`src/rtl/hazard_scoreboard_pkg.sv`:
```
// Shared uISA definitions: opcodes, register IDs, half-register index mapping.
package hazard_scoreboard_pkg;

    localparam int unsigned REG_ID_W   = 5;
    localparam int unsigned OPC_W      = 6;
    localparam int unsigned NUM_HALVES = 16;
    localparam int unsigned NUM_FLAGS  = 8;
    localparam int unsigned SB_CNT_W   = 3;
    localparam int unsigned HALF_IDX_W = 4;

    // Opcodes
    localparam logic [OPC_W-1:0] NOP_op = 6'h00;
    localparam logic [OPC_W-1:0] ADD_op = 6'h01;
    localparam logic [OPC_W-1:0] LD_op  = 6'h10;
    localparam logic [OPC_W-1:0] IN_op  = 6'h14;
    localparam logic [OPC_W-1:0] MUL_op = 6'h20;

    // Register IDs: R0, sixteen 8-bit registers, six pairs
    localparam logic [REG_ID_W-1:0] rR0  = 5'd0;
    localparam logic [REG_ID_W-1:0] rA   = 5'd1;
    localparam logic [REG_ID_W-1:0] rF   = 5'd2;
    localparam logic [REG_ID_W-1:0] rB   = 5'd3;
    localparam logic [REG_ID_W-1:0] rC   = 5'd4;
    localparam logic [REG_ID_W-1:0] rD   = 5'd5;
    localparam logic [REG_ID_W-1:0] rE   = 5'd6;
    localparam logic [REG_ID_W-1:0] rH   = 5'd7;
    localparam logic [REG_ID_W-1:0] rL   = 5'd8;
    localparam logic [REG_ID_W-1:0] rT0  = 5'd9;
    localparam logic [REG_ID_W-1:0] rT1  = 5'd10;
    localparam logic [REG_ID_W-1:0] rT2  = 5'd11;
    localparam logic [REG_ID_W-1:0] rT3  = 5'd12;
    localparam logic [REG_ID_W-1:0] rU0  = 5'd13;
    localparam logic [REG_ID_W-1:0] rU1  = 5'd14;
    localparam logic [REG_ID_W-1:0] rU2  = 5'd15;
    localparam logic [REG_ID_W-1:0] rU3  = 5'd16;
    localparam logic [REG_ID_W-1:0] rAF  = 5'd17;
    localparam logic [REG_ID_W-1:0] rBC  = 5'd18;
    localparam logic [REG_ID_W-1:0] rDE  = 5'd19;
    localparam logic [REG_ID_W-1:0] rHL  = 5'd20;
    localparam logic [REG_ID_W-1:0] rT10 = 5'd21;
    localparam logic [REG_ID_W-1:0] rT32 = 5'd22;

    // Half-register indices (bit positions in the half masks)
    localparam logic [HALF_IDX_W-1:0] H_A  = 4'd0;
    localparam logic [HALF_IDX_W-1:0] H_F  = 4'd1;
    localparam logic [HALF_IDX_W-1:0] H_B  = 4'd2;
    localparam logic [HALF_IDX_W-1:0] H_C  = 4'd3;
    localparam logic [HALF_IDX_W-1:0] H_D  = 4'd4;
    localparam logic [HALF_IDX_W-1:0] H_E  = 4'd5;
    localparam logic [HALF_IDX_W-1:0] H_H  = 4'd6;
    localparam logic [HALF_IDX_W-1:0] H_L  = 4'd7;
    localparam logic [HALF_IDX_W-1:0] H_T0 = 4'd8;
    localparam logic [HALF_IDX_W-1:0] H_T1 = 4'd9;
    localparam logic [HALF_IDX_W-1:0] H_T2 = 4'd10;
    localparam logic [HALF_IDX_W-1:0] H_T3 = 4'd11;

    // Expanded operand footprint: half-registers plus flag bits
    typedef struct packed {
        logic [NUM_HALVES-1:0] halves;
        logic [NUM_FLAGS-1:0]  flags;
    } sb_mask_t;

    function automatic logic is_single(input logic [REG_ID_W-1:0] id);
        return (id >= rA) && (id <= rU3);
    endfunction

    function automatic logic is_pair(input logic [REG_ID_W-1:0] id);
        return (id >= rAF) && (id <= rT32);
    endfunction

    // 8-bit IDs are numbered in half-index order starting at 1
    function automatic logic [HALF_IDX_W-1:0] single_half(input logic [REG_ID_W-1:0] id);
        return HALF_IDX_W'(id - 5'd1);
    endfunction

    // Pair map: returns {high half index, low half index}
    function automatic logic [2*HALF_IDX_W-1:0] pair_halves(input logic [REG_ID_W-1:0] id);
        logic [2*HALF_IDX_W-1:0] hl;
        hl = '0;
        case (id)
            rAF:     hl = {H_A,  H_F};
            rBC:     hl = {H_B,  H_C};
            rDE:     hl = {H_D,  H_E};
            rHL:     hl = {H_H,  H_L};
            rT10:    hl = {H_T1, H_T0};
            rT32:    hl = {H_T3, H_T2};
            default: hl = '0;
        endcase
        return hl;
    endfunction

endpackage

```
`src/rtl/hazard_scoreboard_if.sv`:
```
// ID/EXE hazard bus between the pipeline (master) and the scoreboard (slave).
interface hazard_scoreboard_if
    import hazard_scoreboard_pkg::*;
#(
    parameter int unsigned CNT_W = 16
);
    logic                   flush;
    logic                   id_valid;
    logic [REG_ID_W-1:0]    id_rd0_id;
    logic [REG_ID_W-1:0]    id_rd1_id;
    logic [NUM_FLAGS-1:0]   id_fread;
    logic                   ex_valid;
    logic [OPC_W-1:0]       ex_opcode;
    logic [REG_ID_W-1:0]    ex_wr_id;
    logic [NUM_FLAGS-1:0]   ex_fmask;
    logic                   stall_clr;
    logic                   bubble;
    logic [NUM_HALVES-1:0]  pend_halves;
    logic [CNT_W-1:0]       stall_cnt;

    modport master (
        output flush, id_valid, id_rd0_id, id_rd1_id, id_fread,
               ex_valid, ex_opcode, ex_wr_id, ex_fmask, stall_clr,
        input  bubble, pend_halves, stall_cnt
    );

    modport slave (
        input  flush, id_valid, id_rd0_id, id_rd1_id, id_fread,
               ex_valid, ex_opcode, ex_wr_id, ex_fmask, stall_clr,
        output bubble, pend_halves, stall_cnt
    );

endinterface

```
`src/rtl/hazard_scoreboard_sb_counter.sv`:
```
// 3-bit pending-write counter: clear beats load beats decrement-to-zero.
module sb_counter
    import hazard_scoreboard_pkg::*;
(
    input  logic                clk,
    input  logic                rst_n,
    input  logic                i_clr,
    input  logic                i_load,
    input  logic [SB_CNT_W-1:0] i_load_val,
    output logic                o_nz
);

    logic [SB_CNT_W-1:0] r_cnt;

    // Load overwrites any residual count; otherwise count down and stop at 0
    always_ff @(posedge clk or negedge rst_n) begin
        if (!rst_n) begin
            r_cnt <= '0;
        end else if (i_clr) begin
            r_cnt <= '0;
        end else if (i_load) begin
            r_cnt <= i_load_val;
        end else if (r_cnt != '0) begin
            r_cnt <= r_cnt - SB_CNT_W'(1);
        end
    end

    assign o_nz = |r_cnt;

endmodule

```
`src/rtl/hazard_scoreboard.sv`:
```
// Load-use hazard unit between ID and EXE: tracks long-latency writes per half/flag.
module hazard_scoreboard
    import hazard_scoreboard_pkg::*;
#(
    parameter int unsigned LAT      = 2,
    parameter int unsigned MUL_LONG = 0,
    parameter int unsigned CNT_W    = 16
)(
    input  logic              clk,
    input  logic              rst_n,
    hazard_scoreboard_if.slave hz
);

    // LAT=1 results forward straight out of EXE, so nothing is ever parked
    localparam logic                LOAD_ON  = (LAT > 1);
    localparam logic [SB_CNT_W-1:0] LOAD_VAL = SB_CNT_W'(LAT - 1);

    logic                  w_ex_long;
    logic                  w_load_en;
    sb_mask_t              w_src;
    sb_mask_t              w_dst;
    logic [NUM_HALVES-1:0] w_half_nz;
    logic [NUM_FLAGS-1:0]  w_flag_nz;
    logic                  w_half_hit;
    logic                  w_flag_hit;
    logic                  w_bubble;
    logic [CNT_W-1:0]      r_stall_cnt;

    function automatic logic [NUM_HALVES-1:0] expand_halves(input logic [REG_ID_W-1:0] id);
        logic [NUM_HALVES-1:0]   m;
        logic [2*HALF_IDX_W-1:0] hl;
        m  = '0;
        hl = pair_halves(id);
        if (is_single(id)) begin
            m[single_half(id)] = 1'b1;
        end else if (is_pair(id)) begin
            m[hl[2*HALF_IDX_W-1:HALF_IDX_W]] = 1'b1;
            m[hl[HALF_IDX_W-1:0]]            = 1'b1;
        end
        return m;
    endfunction

    function automatic logic covers_flags(input logic [REG_ID_W-1:0] id);
        return (id == rF) || (id == rAF);
    endfunction

    assign w_ex_long = hz.ex_valid &&
                       ((hz.ex_opcode == LD_op) || (hz.ex_opcode == IN_op) ||
                        ((MUL_LONG != 0) && (hz.ex_opcode == MUL_op)));
    assign w_load_en = LOAD_ON && w_ex_long;

    // Expand ID sources and the EXE destination into half/flag footprints
    always_comb begin
        w_src        = '0;
        w_dst        = '0;
        w_src.halves = expand_halves(hz.id_rd0_id) | expand_halves(hz.id_rd1_id);
        w_src.flags  = hz.id_fread;
        if (covers_flags(hz.id_rd0_id) || covers_flags(hz.id_rd1_id)) begin
            w_src.flags = '1;
        end
        if (w_ex_long) begin
            w_dst.halves = expand_halves(hz.ex_wr_id);
            w_dst.flags  = covers_flags(hz.ex_wr_id) ? '1 : hz.ex_fmask;
        end
    end

    // One counter per half-register
    for (genvar g = 0; g < NUM_HALVES; g++) begin : g_half
        sb_counter u_cnt (
            .clk        (clk),
            .rst_n      (rst_n),
            .i_clr      (hz.flush),
            .i_load     (w_load_en && w_dst.halves[g]),
            .i_load_val (LOAD_VAL),
            .o_nz       (w_half_nz[g])
        );
    end

    // One counter per flag bit
    for (genvar g = 0; g < NUM_FLAGS; g++) begin : g_flag
        sb_counter u_cnt (
            .clk        (clk),
            .rst_n      (rst_n),
            .i_clr      (hz.flush),
            .i_load     (w_load_en && w_dst.flags[g]),
            .i_load_val (LOAD_VAL),
            .o_nz       (w_flag_nz[g])
        );
    end

    assign w_half_hit = |(w_src.halves & (w_dst.halves | w_half_nz));
    assign w_flag_hit = |(w_src.flags & (w_dst.flags | w_flag_nz));
    assign w_bubble   = hz.id_valid && !hz.flush && (w_half_hit || w_flag_hit);

    // Saturating stall-cycle counter; clear wins over increment
    always_ff @(posedge clk or negedge rst_n) begin
        if (!rst_n) begin
            r_stall_cnt <= '0;
        end else if (hz.stall_clr) begin
            r_stall_cnt <= '0;
        end else if (w_bubble && (r_stall_cnt != '1)) begin
            r_stall_cnt <= r_stall_cnt + CNT_W'(1);
        end
    end

    assign hz.bubble      = w_bubble;
    assign hz.pend_halves = w_half_nz;
    assign hz.stall_cnt   = r_stall_cnt;

endmodule
```
`src/flat_wrapper.sv`:
```
// flat-port wrapper written by rule: the top's interface ports become plain ports
module hazard_scoreboard_flat import hazard_scoreboard_pkg::*;
#(
    parameter int unsigned LAT      = 2,
    parameter int unsigned MUL_LONG = 0,
    parameter int unsigned CNT_W    = 16
)
  (clk, rst_n, hz_flush, hz_id_valid, hz_id_rd0_id, hz_id_rd1_id, hz_id_fread, hz_ex_valid, hz_ex_opcode, hz_ex_wr_id, hz_ex_fmask, hz_stall_clr, hz_bubble, hz_pend_halves, hz_stall_cnt);
  hazard_scoreboard_if #(.CNT_W(CNT_W)) hz_i ();
  input  logic clk;
  input  logic rst_n;
  input wire logic [$bits(hz_i.flush)-1:0] hz_flush;
  input wire logic [$bits(hz_i.id_valid)-1:0] hz_id_valid;
  input wire logic [$bits(hz_i.id_rd0_id)-1:0] hz_id_rd0_id;
  input wire logic [$bits(hz_i.id_rd1_id)-1:0] hz_id_rd1_id;
  input wire logic [$bits(hz_i.id_fread)-1:0] hz_id_fread;
  input wire logic [$bits(hz_i.ex_valid)-1:0] hz_ex_valid;
  input wire logic [$bits(hz_i.ex_opcode)-1:0] hz_ex_opcode;
  input wire logic [$bits(hz_i.ex_wr_id)-1:0] hz_ex_wr_id;
  input wire logic [$bits(hz_i.ex_fmask)-1:0] hz_ex_fmask;
  input wire logic [$bits(hz_i.stall_clr)-1:0] hz_stall_clr;
  output wire logic [$bits(hz_i.bubble)-1:0] hz_bubble;
  output wire logic [$bits(hz_i.pend_halves)-1:0] hz_pend_halves;
  output wire logic [$bits(hz_i.stall_cnt)-1:0] hz_stall_cnt;
  assign hz_i.flush = hz_flush;
  assign hz_i.id_valid = hz_id_valid;
  assign hz_i.id_rd0_id = hz_id_rd0_id;
  assign hz_i.id_rd1_id = hz_id_rd1_id;
  assign hz_i.id_fread = hz_id_fread;
  assign hz_i.ex_valid = hz_ex_valid;
  assign hz_i.ex_opcode = hz_ex_opcode;
  assign hz_i.ex_wr_id = hz_ex_wr_id;
  assign hz_i.ex_fmask = hz_ex_fmask;
  assign hz_i.stall_clr = hz_stall_clr;
  assign hz_bubble = hz_i.bubble;
  assign hz_pend_halves = hz_i.pend_halves;
  assign hz_stall_cnt = hz_i.stall_cnt;
  hazard_scoreboard #(.LAT(LAT), .MUL_LONG(MUL_LONG), .CNT_W(CNT_W)) u_core (.clk(clk), .rst_n(rst_n), .hz(hz_i));
endmodule
```
`config.mk`:
```
export PLATFORM = ihp-sg13g2
export DESIGN_NAME = hazard_scoreboard_flat
export DESIGN_NICKNAME = d
export VERILOG_FILES = /design/src/rtl/hazard_scoreboard_pkg.sv /design/src/rtl/hazard_scoreboard_if.sv /design/src/rtl/hazard_scoreboard_sb_counter.sv /design/src/rtl/hazard_scoreboard.sv /design/src/flat_wrapper.sv
export SDC_FILE = /design/constraint.sdc
export NUM_CORES = 1
export LEC_CHECK = 0
export ABC_AREA = 1
export BUFFER_PORTS_ARGS = -buffer_cell sg13g2_buf_2
export CAP_MARGIN = 5
export CORE_UTILIZATION = 40
export CTS_CLUSTER_DIAMETER = 120
export DETAILED_ROUTE_END_ITERATION = 12
export PLACE_DENSITY_LB_ADDON = 0.05
export SLEW_MARGIN = 20
export SYNTH_ARGS = -nofsm -noshare
export SYNTH_HDL_FRONTEND = slang
export SYNTH_HIERARCHICAL = 1
export SYNTH_SLANG_ARGS = --single-unit
```
`constraint.sdc`:
```
create_clock -name clk -period 5.52 [get_ports clk]
set_input_delay 0.828 -clock clk [delete_from_list [all_inputs] [get_ports clk]]
set_output_delay 0.828 -clock clk [all_outputs]
set_load 0.05 [all_outputs]
```
`ihp-sg13g2_excerpts/config.mk`:
```
# From ihp-sg13g2/config.mk (excerpt)
# The design's config.mk overrides what is set with ?=.
export DONT_USE_CELLS += \
sg13g2_lgcp_1 \
sg13g2_sighold \
sg13g2_slgcp_1 \
sg13g2_dfrbp_2
export IO_PLACER_V ?= Metal2
export IO_PLACER_H ?= Metal3
export CORE_MARGIN ?= 17.5
export PLACE_DENSITY ?= 0.65
export MIN_ROUTING_LAYER    ?= Metal2
export MAX_ROUTING_LAYER    ?= Metal5
```
`ihp-sg13g2_excerpts/tech.lef`:
```
# From ihp-sg13g2/lef/sg13g2_tech.lef (excerpt)
LAYER Metal2
  TYPE ROUTING ;
  DIRECTION VERTICAL ;
  PITCH 0.48 ;
  WIDTH 0.20 ;
END Metal2
LAYER Metal3
  TYPE ROUTING ;
  DIRECTION HORIZONTAL ;
  PITCH 0.42 ;
  WIDTH 0.20 ;
END Metal3
LAYER Metal4
  TYPE ROUTING ;
  DIRECTION VERTICAL ;
  PITCH 0.48 ;
  WIDTH 0.20 ;
END Metal4
LAYER Metal5
  TYPE ROUTING ;
  DIRECTION HORIZONTAL ;
  PITCH 0.42 ;
  WIDTH 0.20 ;
END Metal5
# From ihp-sg13g2/lef/sg13g2_stdcell.lef (excerpt)
SITE CoreSite
  CLASS CORE ;
  SIZE 0.48 BY 3.78 ;
END CoreSite
```
`ihp-sg13g2_excerpts/setRC.tcl`:
```
# From ihp-sg13g2/setRC.tcl (excerpt)
# kohm/um and pF/um, for estimates until the routed wires are extracted.
set_layer_rc -layer Metal2 -resistance 2.53519E-03 -capacitance 1.69121E-04
set_layer_rc -layer Metal3 -resistance 1.54329E-03 -capacitance 1.82832E-04
set_layer_rc -layer Metal4 -resistance 6.31424E-04 -capacitance 1.66454E-04
set_layer_rc -layer Metal5 -resistance 6.84051E-04 -capacitance 8.57431E-05
set_wire_rc -signal -resistance 2.07259E-03 -capacitance 1.73072E-04
set_wire_rc -clock -resistance 2.48603E-03 -capacitance 1.44812E-04
```
`ihp-sg13g2_excerpts/cells.lib`:
```
/* An excerpt, not the whole library; the values are those that the flow read. Cells: for some kinds
   of gate, the type with the most total area after synthesis (run 1). It also covers part of the
   worst setup path after synthesis (run 1). Some of that path's arcs have their delay table, with
   only the index points near the path's slews and loads. Everything else is left out. */
/* ihp-sg13g2/lib/sg13g2_stdcell_typ_1p20V_25C.lib */
library (sg13g2_stdcell_typ_1p20V_25C) {
  delay_model : table_lookup;
  capacitive_load_unit (1,pf);
  leakage_power_unit : "1pW";
  time_unit : "1ns";
  voltage_unit : "1V";
  input_threshold_pct_fall : 50;
  input_threshold_pct_rise : 50;
  nom_temperature : 25;
  nom_voltage : 1.2;
  output_threshold_pct_fall : 50;
  output_threshold_pct_rise : 50;
  slew_lower_threshold_pct_fall : 20;
  slew_lower_threshold_pct_rise : 20;
  slew_upper_threshold_pct_fall : 80;
  slew_upper_threshold_pct_rise : 80;
  operating_conditions (sg13g2_stdcell_typ_1p20V_25C) {
    process : 1;
    temperature : 25;
    voltage : 1.2;
  }
  lu_table_template (TIMING_DELAY_7x7ds1) {
    variable_1 : input_net_transition;
    variable_2 : total_output_net_capacitance;
  }
  cell (sg13g2_and2_1) {
    area : 9.072;
    pin (X) {
      direction : "output";
      function : "(A*B)";
      max_capacitance : 0.3;
      timing () {
        related_pin : "A";
        timing_sense : positive_unate;
        timing_type : combinational;
        cell_fall (TIMING_DELAY_7x7ds1) {
          index_1 ("0.0966, 0.174");
          index_2 ("0.039, 0.0648");
          values ( \
            "0.182314, 0.239771", \
            "0.205039, 0.262522" \
          );
        }
      }
    }
    pin (A) {
      direction : "input";
      capacitance : 0.00254256;
    }
    pin (B) {
      direction : "input";
      capacitance : 0.00253612;
    }
  }
  cell (sg13g2_buf_2) {
    area : 9.072;
    pin (X) {
      direction : "output";
      function : "A";
      max_capacitance : 0.6;
      timing () {
        related_pin : "A";
        timing_sense : positive_unate;
        timing_type : combinational;
        cell_fall (TIMING_DELAY_7x7ds1) {
          index_1 ("0.0186, 0.0966");
          index_2 ("0.001, 0.0468");
          values ( \
            "0.0610477, 0.122568", \
            "0.0973287, 0.160149" \
          );
        }
      }
    }
    pin (A) {
      direction : "input";
      capacitance : 0.00261926;
    }
  }
  cell (sg13g2_dfrbpq_1) {
    area : 48.9888;
    cell_leakage_power : 510.516;
    pin (Q) {
      direction : "output";
      function : "IQ";
      max_capacitance : 0.3;
    }
    pin (CLK) {
      direction : "input";
      capacitance : 0.00276968;
    }
    pin (D) {
      direction : "input";
      capacitance : 0.00141962;
    }
    pin (RESET_B) {
      direction : "input";
      capacitance : 0.00508666;
    }
    ff (IQ,IQN) {
      clear : "RESET_B'";
      clocked_on : "CLK";
      next_state : "D";
    }
  }
  cell (sg13g2_inv_1) {
    area : 5.4432;
    pin (Y) {
      direction : "output";
      function : "!(A)";
      max_capacitance : 0.3;
      timing () {
        related_pin : "A";
        timing_sense : negative_unate;
        timing_type : combinational;
        cell_rise (TIMING_DELAY_7x7ds1) {
          index_1 ("0.0186, 0.0966, 0.174");
          index_2 ("0.001, 0.0234");
          values ( \
            "0.0205647, 0.0848969", \
            "0.0398334, 0.127379", \
            "0.0494593, 0.16103" \
          );
        }
      }
    }
    pin (A) {
      direction : "input";
      capacitance : 0.00286745;
    }
  }
  cell (sg13g2_nand2_1) {
    area : 7.2576;
    cell_leakage_power : 81.2456;
    pin (Y) {
      direction : "output";
      function : "!(A*B)";
      max_capacitance : 0.3;
      timing () {
        related_pin : "A";
        timing_sense : negative_unate;
        timing_type : combinational;
        cell_rise (TIMING_DELAY_7x7ds1) {
          index_1 ("0.0186, 0.0966, 0.174");
          index_2 ("0.001, 0.0234");
          values ( \
            "0.022718, 0.0868603", \
            "0.0437056, 0.129513", \
            "0.0541793, 0.163308" \
          );
        }
      }
      timing () {
        related_pin : "B";
        timing_sense : negative_unate;
        timing_type : combinational;
        cell_rise (TIMING_DELAY_7x7ds1) {
          index_1 ("0.0186, 0.0966");
          index_2 ("0.001, 0.0234");
          values ( \
            "0.0264791, 0.090237", \
            "0.0522366, 0.133473" \
          );
        }
        cell_fall (TIMING_DELAY_7x7ds1) {
          index_1 ("0.0186, 0.0966");
          index_2 ("0.001, 0.0234, 0.039");
          values ( \
            "0.0350609, 0.128175, 0.191859", \
            "0.0596944, 0.16506, 0.229528" \
          );
        }
      }
    }
    pin (A) {
      direction : "input";
      capacitance : 0.00288593;
    }
    pin (B) {
      direction : "input";
      capacitance : 0.00297812;
    }
  }
  cell (sg13g2_nor2_1) {
    area : 7.2576;
    cell_leakage_power : 82.9235;
    pin (Y) {
      direction : "output";
      function : "!(A+B)";
      max_capacitance : 0.3;
      timing () {
        related_pin : "B";
        timing_sense : negative_unate;
        timing_type : combinational;
        cell_fall (TIMING_DELAY_7x7ds1) {
          index_1 ("0.0186, 0.0966, 0.174");
          index_2 ("0.001, 0.0234, 0.039");
          values ( \
            "0.0219387, 0.0737406, 0.108211", \
            "0.0431965, 0.119781, 0.157191", \
            "0.0545436, 0.154157, 0.198188" \
          );
        }
      }
    }
    pin (A) {
      direction : "input";
      capacitance : 0.00304068;
    }
    pin (B) {
      direction : "input";
      capacitance : 0.00291906;
    }
  }
}
```
Cells and area after synthesis (run 1), for the excerpt's cell types
{"cell_type": "dfrbpq_1", "count": 88, "area_um2": 4311.0}
{"cell_type": "nor2_1", "count": 218, "area_um2": 1582.2}
{"cell_type": "nand2_1", "count": 193, "area_um2": 1400.7}
{"cell_type": "inv_1", "count": 146, "area_um2": 794.7}
{"cell_type": "buf_2", "count": 4, "area_um2": 36.3}
{"cell_type": "and2_1", "count": 3, "area_um2": 27.2}
{"cell_type": "types not in the excerpt (20)", "count": 385, "area_um2": 4018.9}
{"cell_type": "total", "count": 1037, "area_um2": 12171.0}

Cell delays on the worst setup path before layout (run 1)
Ideal clock, no wire load.
{"block": "synth_launch", "kind": "input port to output port", "port_arrival_ns": 0.8280}
{"cell_type": "buf_2", "pins": "A -> X", "edge_in_out": "fall -> fall", "in_slew_ns": 0.0000, "load_cap_pF": 0.0202, "arc_delay_ns": 0.0781}
{"cell_type": "inv_1", "pins": "A -> Y", "edge_in_out": "fall -> rise", "in_slew_ns": 0.0431, "load_cap_pF": 0.0089, "arc_delay_ns": 0.0518}
{"cell_type": "nor2_1", "pins": "B -> Y", "edge_in_out": "rise -> fall", "in_slew_ns": 0.0481, "load_cap_pF": 0.0086, "arc_delay_ns": 0.0506}
{"cell_type": "nand2_1", "pins": "A -> Y", "edge_in_out": "fall -> rise", "in_slew_ns": 0.0456, "load_cap_pF": 0.0031, "arc_delay_ns": 0.0367}
{"cell_type": "nand2_1", "pins": "B -> Y", "edge_in_out": "rise -> fall", "in_slew_ns": 0.0291, "load_cap_pF": 0.0029, "arc_delay_ns": 0.0462}
{"cell_type": "nand2_1", "pins": "B -> Y", "edge_in_out": "fall -> rise", "in_slew_ns": 0.0340, "load_cap_pF": 0.0039, "arc_delay_ns": 0.0402}
{"cell_type": "buf_4", "pins": "A -> X", "edge_in_out": "rise -> rise", "in_slew_ns": 0.0321, "load_cap_pF": 0.0282, "arc_delay_ns": 0.1004}
{"cell_type": "buf_4", "pins": "A -> X", "edge_in_out": "rise -> rise", "in_slew_ns": 0.0454, "load_cap_pF": 0.0294, "arc_delay_ns": 0.1085}
{"cell_type": "nand3b_1", "pins": "B -> Y", "edge_in_out": "rise -> fall", "in_slew_ns": 0.0470, "load_cap_pF": 0.0028, "arc_delay_ns": 0.0767}
{"cell_type": "nand2_1", "pins": "A -> Y", "edge_in_out": "fall -> rise", "in_slew_ns": 0.0542, "load_cap_pF": 0.0029, "arc_delay_ns": 0.0387}
{"cell_type": "nand2_1", "pins": "A -> Y", "edge_in_out": "rise -> fall", "in_slew_ns": 0.0344, "load_cap_pF": 0.0028, "arc_delay_ns": 0.0428}
{"cell_type": "nor2_1", "pins": "B -> Y", "edge_in_out": "fall -> rise", "in_slew_ns": 0.0319, "load_cap_pF": 0.0031, "arc_delay_ns": 0.0519}
{"cell_type": "nand2_1", "pins": "B -> Y", "edge_in_out": "rise -> fall", "in_slew_ns": 0.0468, "load_cap_pF": 0.0028, "arc_delay_ns": 0.0520}
{"cell_type": "nor2_1", "pins": "B -> Y", "edge_in_out": "fall -> rise", "in_slew_ns": 0.0340, "load_cap_pF": 0.0029, "arc_delay_ns": 0.0515}
{"cell_type": "nand3_1", "pins": "A -> Y", "edge_in_out": "rise -> fall", "in_slew_ns": 0.0458, "load_cap_pF": 0.0111, "arc_delay_ns": 0.1159}
{"cell_type": "and2_1", "pins": "A -> X", "edge_in_out": "fall -> fall", "in_slew_ns": 0.1166, "load_cap_pF": 0.0500, "arc_delay_ns": 0.2127}
{"block": "synth_capture", "t_arrival_ns": 1.9827, "required_time_ns": 4.6920, "slack_ns": 2.7093}

==> impl_summary.md, run 1 <==
Worst setup path
The data required time of the critical path is about 4700 ps. In this run the critical register-to-register path is launched from u_core/hz.stall_cnt[0]. Tracing the worst setup path back leads to its startpoint at hz_ex_opcode[5]. The buffering stage count on the worst path with inverters included is 4. On the worst path, the slowest cell contributes a delay of 340 ps. The capture point of the worst reg-to-reg path is u_core/hz.stall_cnt[5]. The largest fanout of any net on the critical path is 8. The critical path goes through buf_2 -> nor2_1 -> nand3_1 -> nor2b_1 -> nand2_1 -> buf_1 -> buf_1 -> nand3b_1 -> nand2_1 -> nand2_1 -> nor2_1 -> nand2_1 -> nor2_1 -> nand3_1 -> and2_1 -> buf_2.

The number of cell instances on the worst register-to-register path is 12. By instance count, the cell type seen most on the critical path is nand2_1. The critical path arrival is 2740 ps. The setup check on the worst reg-to-reg path leaves a slack of ~3300 ps. The element type at the critical path end is an output pin.

STA classifies the critical path startpoint as a primary input. Among all stages on the critical path, the largest delay is contributed by nand3_1. The setup path with the least slack is of type primary input to output pin. The cell family contributing the most delay on the critical path is simple AND/OR/NAND/NOR gates.

Power and ir drop
Summed over all cells, the static leakage comes to 1000 nW. The worst-case IR drop observed on VDD is between 4 and 5 mV. Dividing total power by cell area gives a power density of 158 mW/mm².

Timing
After routing, the total negative slack on setup checks comes to 0 ps. Setup repair after global routing left no endpoint under its margin. The maximum clock rate is 281 MHz. The least setup slack across all paths after layout is 1960 ps. The count of final setup violators is 0. The time the worst path needs with I/O delays and setup is about 3600 ps. The number of max-fanout violations in the final report is 1. The relative slew slack is 83.9%.

In the finished design, the share of the clock period the worst path needs comes to 64.5%. The final-report max-slew violation count is 0. The final hold violation count is 0. Clock skew on the completed layout was measured at 5.06 ps. For the pin with the worst max-slew slack, the measured transition is 404 ps.

Final layout
The post-synthesis to final-layout area growth is 16.8%. The summed area of non-filler cells in the final layout is 0.0142 mm². The register cell area after layout is 0.00431 mm².

After the last flow step, the layout net total stands at 1264. The number of standard cells in the layout, taps in and fillers out is 1227. After filler insertion, the fill cell instance count of the layout stands at around 1900. The total inserted antenna cells is 0.

In the final layout, the multi-input gates occupy 0.00684 mm². The post-route netlist has 15.4% of its cells at a drive strength greater than 1.

Place
At the end of routability-driven placement, the weighted congestion stood at roughly 0.50. The placed instances occupy a cell area of 0.0134 mm². The post-placement setup slack is 1940 ps.

The count of buffers added on input and output ports is 74. The number of placed instances, taps included, is 1202. Detailed placement finished with a half-perimeter wire length of 18500 µm.

Die
Once the floorplan was initialized, standard cells occupied 41.2% of the core. In this run the vertical extent of the chip is roughly 210 µm. The tap cell count is 0. From left edge to right edge, the die measures 209 µm.

The total I/O pin count is 76. The number of placement rows is 45. The floorplan step defined a die boundary enclosing 0.0439 mm². The area of the core is a little under 0.03 mm².

Clock network
The number of hold buffers added after CTS was 0. The TritonCTS buffer count is 17. The clock network latency to the later pin of the worst-skew pair is ~300 ps. In this run the clock root is driven by a buf_8. In this run the deepest clock path goes through 2 buffers. The number of levels in the clock H-tree is 4. In this run, post-CTS repair resized a total of 0 instances.

The tree built by TritonCTS fans out to around 90 sinks. The buffer count from post-CTS setup fixing is 0. Clock-pin slew was measured on the worst setup and hold paths at 30 ps. The clock tree from TritonCTS is built.

Global routing
The number of global-route vias before repair is 6421. The number of antenna violations at the first check in global routing is 0. For this run, the total global-route usage over all layers was measured as under 10%. The first-pass GRT wire length is 37200 µm. Summed over all layers, the global routing overflow is 0.

The pin count of the biggest net entering global routing is 17.

Synthesis
The Yosys step of the flow raised 28 warnings. After technology mapping, the gate count stands at around 1000. The cell area after technology mapping is about 0.012 mm². The number of distinct library cells after synthesis is 26. After synthesis, the mean cell area works out to 11.7 µm². The number of register bits inferred by synthesis is 88. For this run, the register share of the synthesized area comes to 35.4%.

Status
The run finished, with violations left. The checks that failed: max-fanout violations.

Route
The overall via count from detail_route is about 6300. The remaining number of nets flagged by the antenna check after routing is 0. The total iterations of the first detailed-routing run is 4. The number of DRC violations after detailed-routing iteration 0 is 285. The detailed-route wire length is 23000 µm. Dividing the detail-routed wire length by the instance count gives 18.8 µm. The mean number of vias per cell is 5.14. The DRC violations left is 0.

Hold path
The worst-case hold path end point is u_core/hz.stall_cnt[15]. The class of the tightest hold or removal check is register to register. The worst hold path begins at u_core/hz.stall_cnt[15]. Counting instances, the worst hold path has a depth of 2.

Job
The tool flagged a number of max-cap violations equal to 0.
-- cells in the mapped netlist --
cell type    n  area share [%]
dfrbpq_1    88              35
inv_1      146             6.5
nand2_2     44             3.9
nor2_1     218              13
buf_4        5            0.60
nor3_2       2            0.27
xnor2_1     27             3.2
nor2b_1     12            0.89
and2_1       3            0.22
buf_1        6            0.36
nand2_1    193              12
nor2b_2      1            0.10
tielo        1           0.060
buf_8        2            0.39
nand3b_1    14             1.5
nand2b_2    23             2.7
nor3_1      17             1.3
nand4_1      9            0.81
nand3_1     84             6.3
nor2_2      27             2.4
buf_2        4            0.30
o21ai_1     13            0.97
a21oi_1     85             6.3
inv_2        1           0.060
nand2b_1    11            0.82
tiehi        1           0.060
-- how the worst max path moves through the flow --
stage,endpoint,slack [ps],depth (start not counted)
3_3_place_gp,hz_bubble,1930,16
5_1_grt,hz_bubble,1750,16
6_report,hz_bubble,1960,16
4_1_cts,hz_bubble,1940,16
3_5_place_dp,hz_bubble,1940,16
2_1_floorplan,hz_bubble,2710,16
-- layout by cell type, fill, tap and decap left out --
| master | count |
|---|---|
| dfrbpq_1 | 88 |
| buf_1 | 38 |
| nor2b_1 | 12 |
| nand2_1 | 193 |
| nor2b_2 | 1 |
| nor3_1 | 17 |
| nand3b_1 | 14 |
| nor2_2 | 27 |
| nand3_1 | 84 |
| tiehi | 24 |
| tielo | 48 |
| buf_16 | 16 |
| and2_1 | 3 |
| nand2_2 | 44 |
| nor2_1 | 218 |
| nand2b_1 | 11 |
| nand2b_2 | 23 |
| buf_8 | 1 |
| a21oi_1 | 85 |
| buf_2 | 74 |
| o21ai_1 | 13 |
| inv_1 | 154 |
| nand4_1 | 9 |
| nor3_2 | 2 |
| inv_2 | 1 |
| xnor2_1 | 27 |
-- sequential cells by signal, summed over array words and instances (netlist names) --
name	flops
u_core/g_half.u_cnt/r_cnt	48
u_core/hz.stall_cnt	16
u_core/g_flag.u_cnt/r_cnt	24
-- metal layers --
layer	wire (µm)	track usage [%]	vias to the layer above
Metal5	0	0	-
Metal2	12300	17.4	2669
Metal1	-	-	3589
Metal4	400	0	0
Metal3	10300	11.7	50
-- per-stage QoR --
step	hold slack, ps	total power, mW	util, %
after floorplan	341	1.47	-
after global placement	316	1.61	45.4
after detailed placement	324	1.61	45.4
after CTS	333	2.27	48.1
after global routing	352	2.37	48.1
final	331	2.25	48.1
-- cell families after synthesis --
group	synth area share, %
AO/OA/AOI/OAI	7.30
XOR/XNOR	3.22
buffers and inverters	8.23
flip-flops	35.4
other	0.119
AND/OR/NAND/NOR	45.7
-- where the power goes --
part	switching, mW	internal (mW)
Clock	0.212	0.438
Combinational	0.337	0.196
Sequential	0.0465	1.02
-- worst reg2reg max path, stage delays in order, from the launching register on --
cell and delay [ps]:
dfrbpq_1 260, nand3_1 150, nor2b_2 100, nand4_1 190
nor3_2 160, nand4_1 220, nor3_2 170, nand3_1 130
nand3_1 180, nand2_2 200, buf_1 220, nand2_1 70
nand2_1 50
-- cell type report --
type	count	area share, %
clock buffers	17	5.27
inverters	147	5.64
flip-flops and latches	88	30.3
multi-input cells	783	48.1
repair buffers	112	6.66
tie cells	72	3.67
clock inverters	8	0.306
No activity file was read; power rests on OpenSTA's default activity.
==> inputs of run 2 (changes only) <==
==> constraint.sdc (replaced) <==
create_clock -name clk -period 3.4 [get_ports clk]
set_input_delay 0.51 -clock clk [delete_from_list [all_inputs] [get_ports clk]]
set_output_delay 0.51 -clock clk [all_outputs]
set_load 0.05 [all_outputs]
==> impl_summary.md, run 2 (synthesized netlist as in run 1, its figures left out) <==
Final layout
The post-synthesis to final-layout area growth is 16.9%. The number of standard cells in the layout, taps in and fillers out is 1228. The register with the most flip-flops in the layout has 48 of them. The total inserted antenna cells is 0.

The number of inserted filler cells in the final layout is 1915. The top cell types in the final layout, fill and taps aside, are nor2_1 (218), nand2_1 (193), inv_1 (154). The post-route netlist has 15.5% of its cells at a drive strength greater than 1. The largest register by flop count is u_core/g_half.u_cnt/r_cnt. Cells fill 48.1% of the core in the end. The most common cell after layout, fill and taps aside is nor2_1. The net count of the finished layout is 1265. The finished cells cover approximately 0.014 mm².

Die
The die is around 210 µm tall. The design received a total of 0 well taps at floorplan. The floorplan step set the die width to 209 µm.

The die area is 0.0439 mm². The initial core utilization is 41.2%. In this run the count of I/O pins placed on the die edge is 76.

In this run the core area contains 45 standard-cell rows. The area of the core is 0.0296 mm².

Worst setup path
The signal on the critical path passes through buf_2 -> inv_1 -> nor2_1 -> nand2_1 -> nand2_1 -> nand2_1 -> buf_1 -> nand3b_1 -> nand2_1 -> nand2_1 -> nor2_1 -> nand2_1 -> nor2_1 -> nand3_1 -> and2_1 -> buf_2. The critical path class is primary input to output pin. STA classifies the critical path startpoint as a primary input. On the critical path, the stage with the largest delay is an instance of nand3_1. The largest single stage delay on the critical path is 220 ps. The data required time of the critical path is 2890 ps. In this run the worst path has a maximum fanout of 7. By instance count, the cell type seen most on the critical path is nand2_1. The first element of the critical path is hz_ex_wr_id[0]. The startpoint identified for the worst register-to-register timing path is u_core/hz.stall_cnt[0]. Data on the critical path arrives at its endpoint at between 2000 and 2500 ps.

STA classifies the critical path endpoint as an output pin.

Timing
Subtracting the final worst setup slack from the clock period gives 2680 ps. In the post-route analysis, the smallest setup slack over all paths is 715 ps. Setup repair after global routing left no endpoint under its margin.

The count of final setup violators is 0. The number of max-fanout violations in the final report came to 1. The final-report max-slew violation count came to 0. The pin slew with the least headroom to its limit is around 390 ps. The maximum clock rate is 373 MHz. Headroom to the max-slew limit came out at 84.5%. Setup total negative slack on the finished layout was measured at 0 ps. The final hold violation count is 0. The final worst-path cycle share is 79.0%.

Across the routed clock network, the largest skew measured is about 3.0 ps.

Clock network
The clock passes through at most 2 buffers. CTS placed an instance of buf_8 at the clock tree root. The clock edge transition at the registers on the reported setup and hold paths is 30 ps. The number of hold buffers added after CTS is 0.

The total of cells resized after clock tree synthesis is 0. The clock network latency to the later pin of the worst-skew pair is 300 ps. The number of levels in the clock H-tree is 4. TritonCTS built the clock tree.

The TritonCTS buffer count is 17. The count of clock tree sinks is 88. After clock tree synthesis, the setup repair step added 0 buffers.

Global routing
The total congestion overflow after global routing is 0. The overall track demand over capacity in global routing is 7.14%. Entering global routing, the biggest net connects 17 pins.

The number of antenna violations at the first check in global routing came to 0. The first-pass GRT wire length is 37300 µm. The number of global-route vias before repair is 6469.

Place
In this run the tool buffered the top-level ports with 74 buffer cells. Prior to clock tree synthesis, the placed netlist has a worst setup slack of 611 ps. At the end of routability-driven placement, the weighted congestion stood at 0.492. The wire-length estimate of the detail-placed layout is 18400 µm. In this run, placement finished with an instance count of 1203.

Once placement finished, the instance area stood at around 0.013 mm².

Route
The number of DRC violations after detailed-routing iteration 0 is 225. The average detailed-routed wire length per instance is 18.6 µm. The total iterations of the first detailed-routing run is 4. The detailed-route wire length is 22800 µm. The mean number of vias per cell is about 5.2. In this run the remaining antenna-violating nets after routing total 0.

The DRC violations left is 0. The detailed router placed 6359 vias in this run.

Power and ir drop
IR analysis of the VDD net gives a maximum drop of 17.0 mV. The leakage power of the design is 1000 nW. The power density relative to cell area is 256 mW/mm².

Hold path
The min-delay analysis places its worst path in the category register to register. The worst hold path begins at u_core/hz.stall_cnt[15].

Status
The flow ran to the end, but the final reports show violations. The checks that failed: max-fanout violations.

Job
The max capacitance violation total is 0.
-- run 2: final timing paths --
check / slack [ps] / to / depth (start not counted)
worst min-delay path: 320 / u_core/hz.stall_cnt[15] / 2
worst max-delay path: 720 / hz_bubble / 16
min in group asynchronous: 450 / u_core/g_half[1].u_cnt/r_cnt[0] / 1
max in group asynchronous: 2170 / u_core/g_half[14].u_cnt/r_cnt[1] / 4
worst min register to register: 320 / u_core/hz.stall_cnt[15] / 2
worst max register to register: 1230 / u_core/hz.stall_cnt[6] / 12
-- run 2: layout make-up --
cell class	instances	area (µm²)	share of cell area, %
multi-input cells	783	6840	48.1
flip-flops and latches	88	4310	30.3
repair buffers	113	956	6.72
inverters	147	802	5.64
clock buffers	17	749	5.27
tie cells	72	523	3.67
clock inverters	8	43.5	0.306
-- run 2: per-stage QoR --
step | hold WS (ps) | total power [mW]
6_report | 320 | 3.64
5_1_grt | 345 | 3.84
3_5_place_dp | 322 | 2.62
4_1_cts | 331 | 3.68
2_1_floorplan | 341 | 2.39
3_3_place_gp | 318 | 2.61
-- run 2: report_power, final --
part,switching (mW),total [mW],internal [mW]
clock network,0.336,1.05,0.711
logic,0.546,0.864,0.318
registers,0.0746,1.73,1.65
-- run 2: worst max-delay path: cells and delay by family --
family	cells	cell delay (ps)
and+or+nand+nor	12	1170
buffers and inverters	4	470
-- run 2: layer usage --
metal,up-vias,track usage [%],wire [µm],share of wire [%]
Metal5,-,0,0,0
Metal4,0,0,317,1.4
Metal3,43,11.9,10300,45
Metal2,2717,17.2,12200,54
Metal1,3599,-,-,-
==> inputs of run 3 (changes only) <==
==> constraint.sdc (replaced) <==
create_clock -name clk -period 2.46 [get_ports clk]
set_input_delay 0.369 -clock clk [delete_from_list [all_inputs] [get_ports clk]]
set_output_delay 0.369 -clock clk [all_outputs]
set_load 0.05 [all_outputs]
==> impl_summary.md, run 3 (synthesized netlist as in run 1, its figures left out) <==
Status
The run finished, with violations left. The checks that failed: max-fanout violations.

Global routing
The overall track demand over capacity in global routing is 7.04%. Entering global routing, the biggest net connects 17 pins. The total congestion overflow after global routing is 0. The number of global-route vias before repair came to 6354. The number of antenna violations at the first check in global routing is 0. The first global-routing pass estimated 36800 µm of wire.

Worst setup path
The number of buffers and inverters on the critical path is 4. In this design, the stage delay of the slowest critical-path cell is ~210 ps. The critical path starts at hz_ex_opcode[5]. The dominant cell type by count on the critical path is nand2_1. STA classifies the critical path endpoint as an output pin. Across all register-to-register paths, the minimum setup slack is between 400 and 500 ps.

For the worst setup path, the data required time is 2090 ps. The largest fanout of any net on the critical path is 8. At the worst endpoint, the arrival time is 1890 ps. Traced cell by cell, the critical path runs through buf_2 -> nor2_1 -> nand3_1 -> nor2b_1 -> nand2_1 -> buf_8 -> nand3b_1 -> nand2_1 -> nand2_1 -> nor2_1 -> nand2_1 -> nor2_1 -> nand3_1 -> buf_4 -> and2_1 -> buf_2. The critical path in this run is classified as primary input to output pin. The worst setup path is launched from a primary input. The beginning of the worst register-to-register path is u_core/hz.stall_cnt[0].

On the critical path, the stage with the largest delay is an instance of nand2_1. The cell family contributing the most delay on the critical path is simple AND/OR/NAND/NOR gates.

Die
After floorplanning, the core was sized to cover 0.0296 mm². In this run the vertical extent of the chip is 209 µm. The floorplan step set the die width to 209 µm. The die covers 0.0439 mm². 76 I/O pins were placed. The number of placement rows is 45. Across the placement rows, the number of tap cells is 0. Once the floorplan was initialized, standard cells occupied approximately two fifths of the core.

Timing
The final-report max-slew violation count is 0. Measured against its own limit, the worst slew margin works out to between 80% and 90%. The number of max-fanout violations in the final report came to 1.

The time the worst path needs with I/O delays and setup is 2260 ps. The setup skew after layout is around 14 ps. The final hold violation count is 0. On the final layout, the worst hold slack is 328 ps. The final critical path takes up 91.8% of the cycle. For this run, the top clock speed supported by timing is 443 MHz.

At the pin with the least slew margin, the transition time is 312 ps. Setup violations remaining at the end of the flow were counted as 0.

Clock network
The TritonCTS buffer count is 17. In this run the clock root is driven by a buf_8. For the worst-skew pair, the clock arrives at the later sink with an insertion delay of around 310 ps.

The clock tree from TritonCTS is built. The deepest clock path buffer count is 2. After clock tree synthesis, the clock-pin slew on the worst setup and hold paths is 30 ps. CTS built an H-tree with a depth of 4. The tree built by TritonCTS fans out to 88 sinks.

Final layout
At the end of the flow, the number of nets in the layout was 1279. In the final layout, the share of cells above drive strength 1 is about 16%. The number of standard cells in the layout, taps in and fillers out is 1242.

The largest register by flop count is u_core/g_half.u_cnt/r_cnt. The most common cell after layout, fill and taps aside is nor2_1. The post-synthesis to final-layout area growth is 18.1%. The total inserted antenna cells is 0.

In the layout the commonest cells are nor2_1 (218), nand2_1 (193), inv_1 (153). The register with the most flip-flops in the layout has 48 of them. The summed area of non-filler cells in the final layout is between 0.01 and 0.015 mm².

Route
For this run, design rule violations remaining after detail routing come to 0. The number of DRC violations after detailed-routing iteration 0 is 217. The total iterations of the first detailed-routing run is 4. The detailed-route wire length is 23000 µm.

Summed over all nets, wire length on Metal4 after detailed routing comes to between 150 and 200 µm. The length of routed Metal3 wiring is 10200 µm. Dividing the detail-routed wire length by the instance count gives 18.5 µm. The mean number of vias per cell is 5.11. The remaining number of nets flagged by the antenna check after routing is 0. The Metal2 wire length is 12600 µm. The detailed router placed approximately 6400 vias in this run.

Place
Once placement finished, the instance area stood at 0.0135 mm². Once placement completed, the tool counted placed cells totaling 1212. The detailed-placement wirelength estimate is 18400 µm. During placement, the flow inserted port buffers numbering 74. The congestion estimate from routability-driven global placement came to 0.493.

Power and ir drop
For this design the static power due to leakage is between 900 and 1000 nW. In this run the power density over the cells is 351 mW/mm². The largest voltage drop on the vdd net is 3.08 mV.

Hold path
The class of the tightest hold or removal check is primary input to async pin.

Job
Max-cap violations in this run came to 0.
-- run 3: cell types whose count changed in the layout (fill, tap and decap cells not counted) --
| cell | before | now |
|---|---|---|
| inv_1 | 154 | 153 |
| inv_2 | 1 | 2 |
| buf_8 | 1 | 3 |
| buf_1 | 38 | 47 |
| buf_2 | 75 | 77 |
| buf_4 | 0 | 1 |
-- run 3: what timing repair did --
| item | in CTS | in global routing |
|---|---|---|
| hold buffers | 0 | 0 |
| setup buffers | 0 | 5 |
| endpoints found under the setup margin | 0 | 1 |
| gates resized for setup | 0 | 1 |
-- run 3: stage by stage --
| stage | worst slack, ps | power [mW] | TNS, ps | utilization (%) |
|---|---|---|---|---|
| finish | 202 | 5.05 | 0 | 48.6 |
| global route | -22.9 | 5.31 | -22.9 | 48.6 |
| CTS | 106 | 5.10 | 0 | 48.5 |
| detailed placement | 71.1 | 3.62 | 0 | 45.8 |
| global placement | 107 | 3.61 | 0 | 45.8 |
| floorplan | 567 | 3.30 | 0 | - |
-- run 3: power by group --
part	switching (mW)	internal (mW)	total, mW
clock	0.475	0.984	1.46
combinational	0.758	0.444	1.20
sequential	0.102	2.29	2.39
-- run 3: path summary, 6_finish.rpt --
check,endpoint,depth (start not counted)
min in group clk,u_core/hz.stall_cnt[15],2
max in group asynchronous,u_core/g_half[13].u_cnt/r_cnt[2],4
min,u_core/g_flag[0].u_cnt/r_cnt[0],1
min reg2reg,u_core/hz.stall_cnt[15],2
max reg2reg,u_core/hz.stall_cnt[4],12
max,hz_bubble,16
-- run 3: metal layers --
metal / track usage, % / vias up / share of wire [%]
Metal5: 0 / - / 0
Metal4: 0 / 0 / 0.86
Metal3: 11.6 / 29 / 44
Metal2: 17.2 / 2688 / 55
Metal1: - / 3633 / -
-- run 3: area by class of cell --
cell class              count  area [µm²]
clock buffers              17         749
clock inverters             8        43.5
fillers                  1929       15200
inverters                 147         804
multi-input cells         783        6840
flip-flops and latches     88        4310
tie cells                  72         523
repair buffers            127        1100
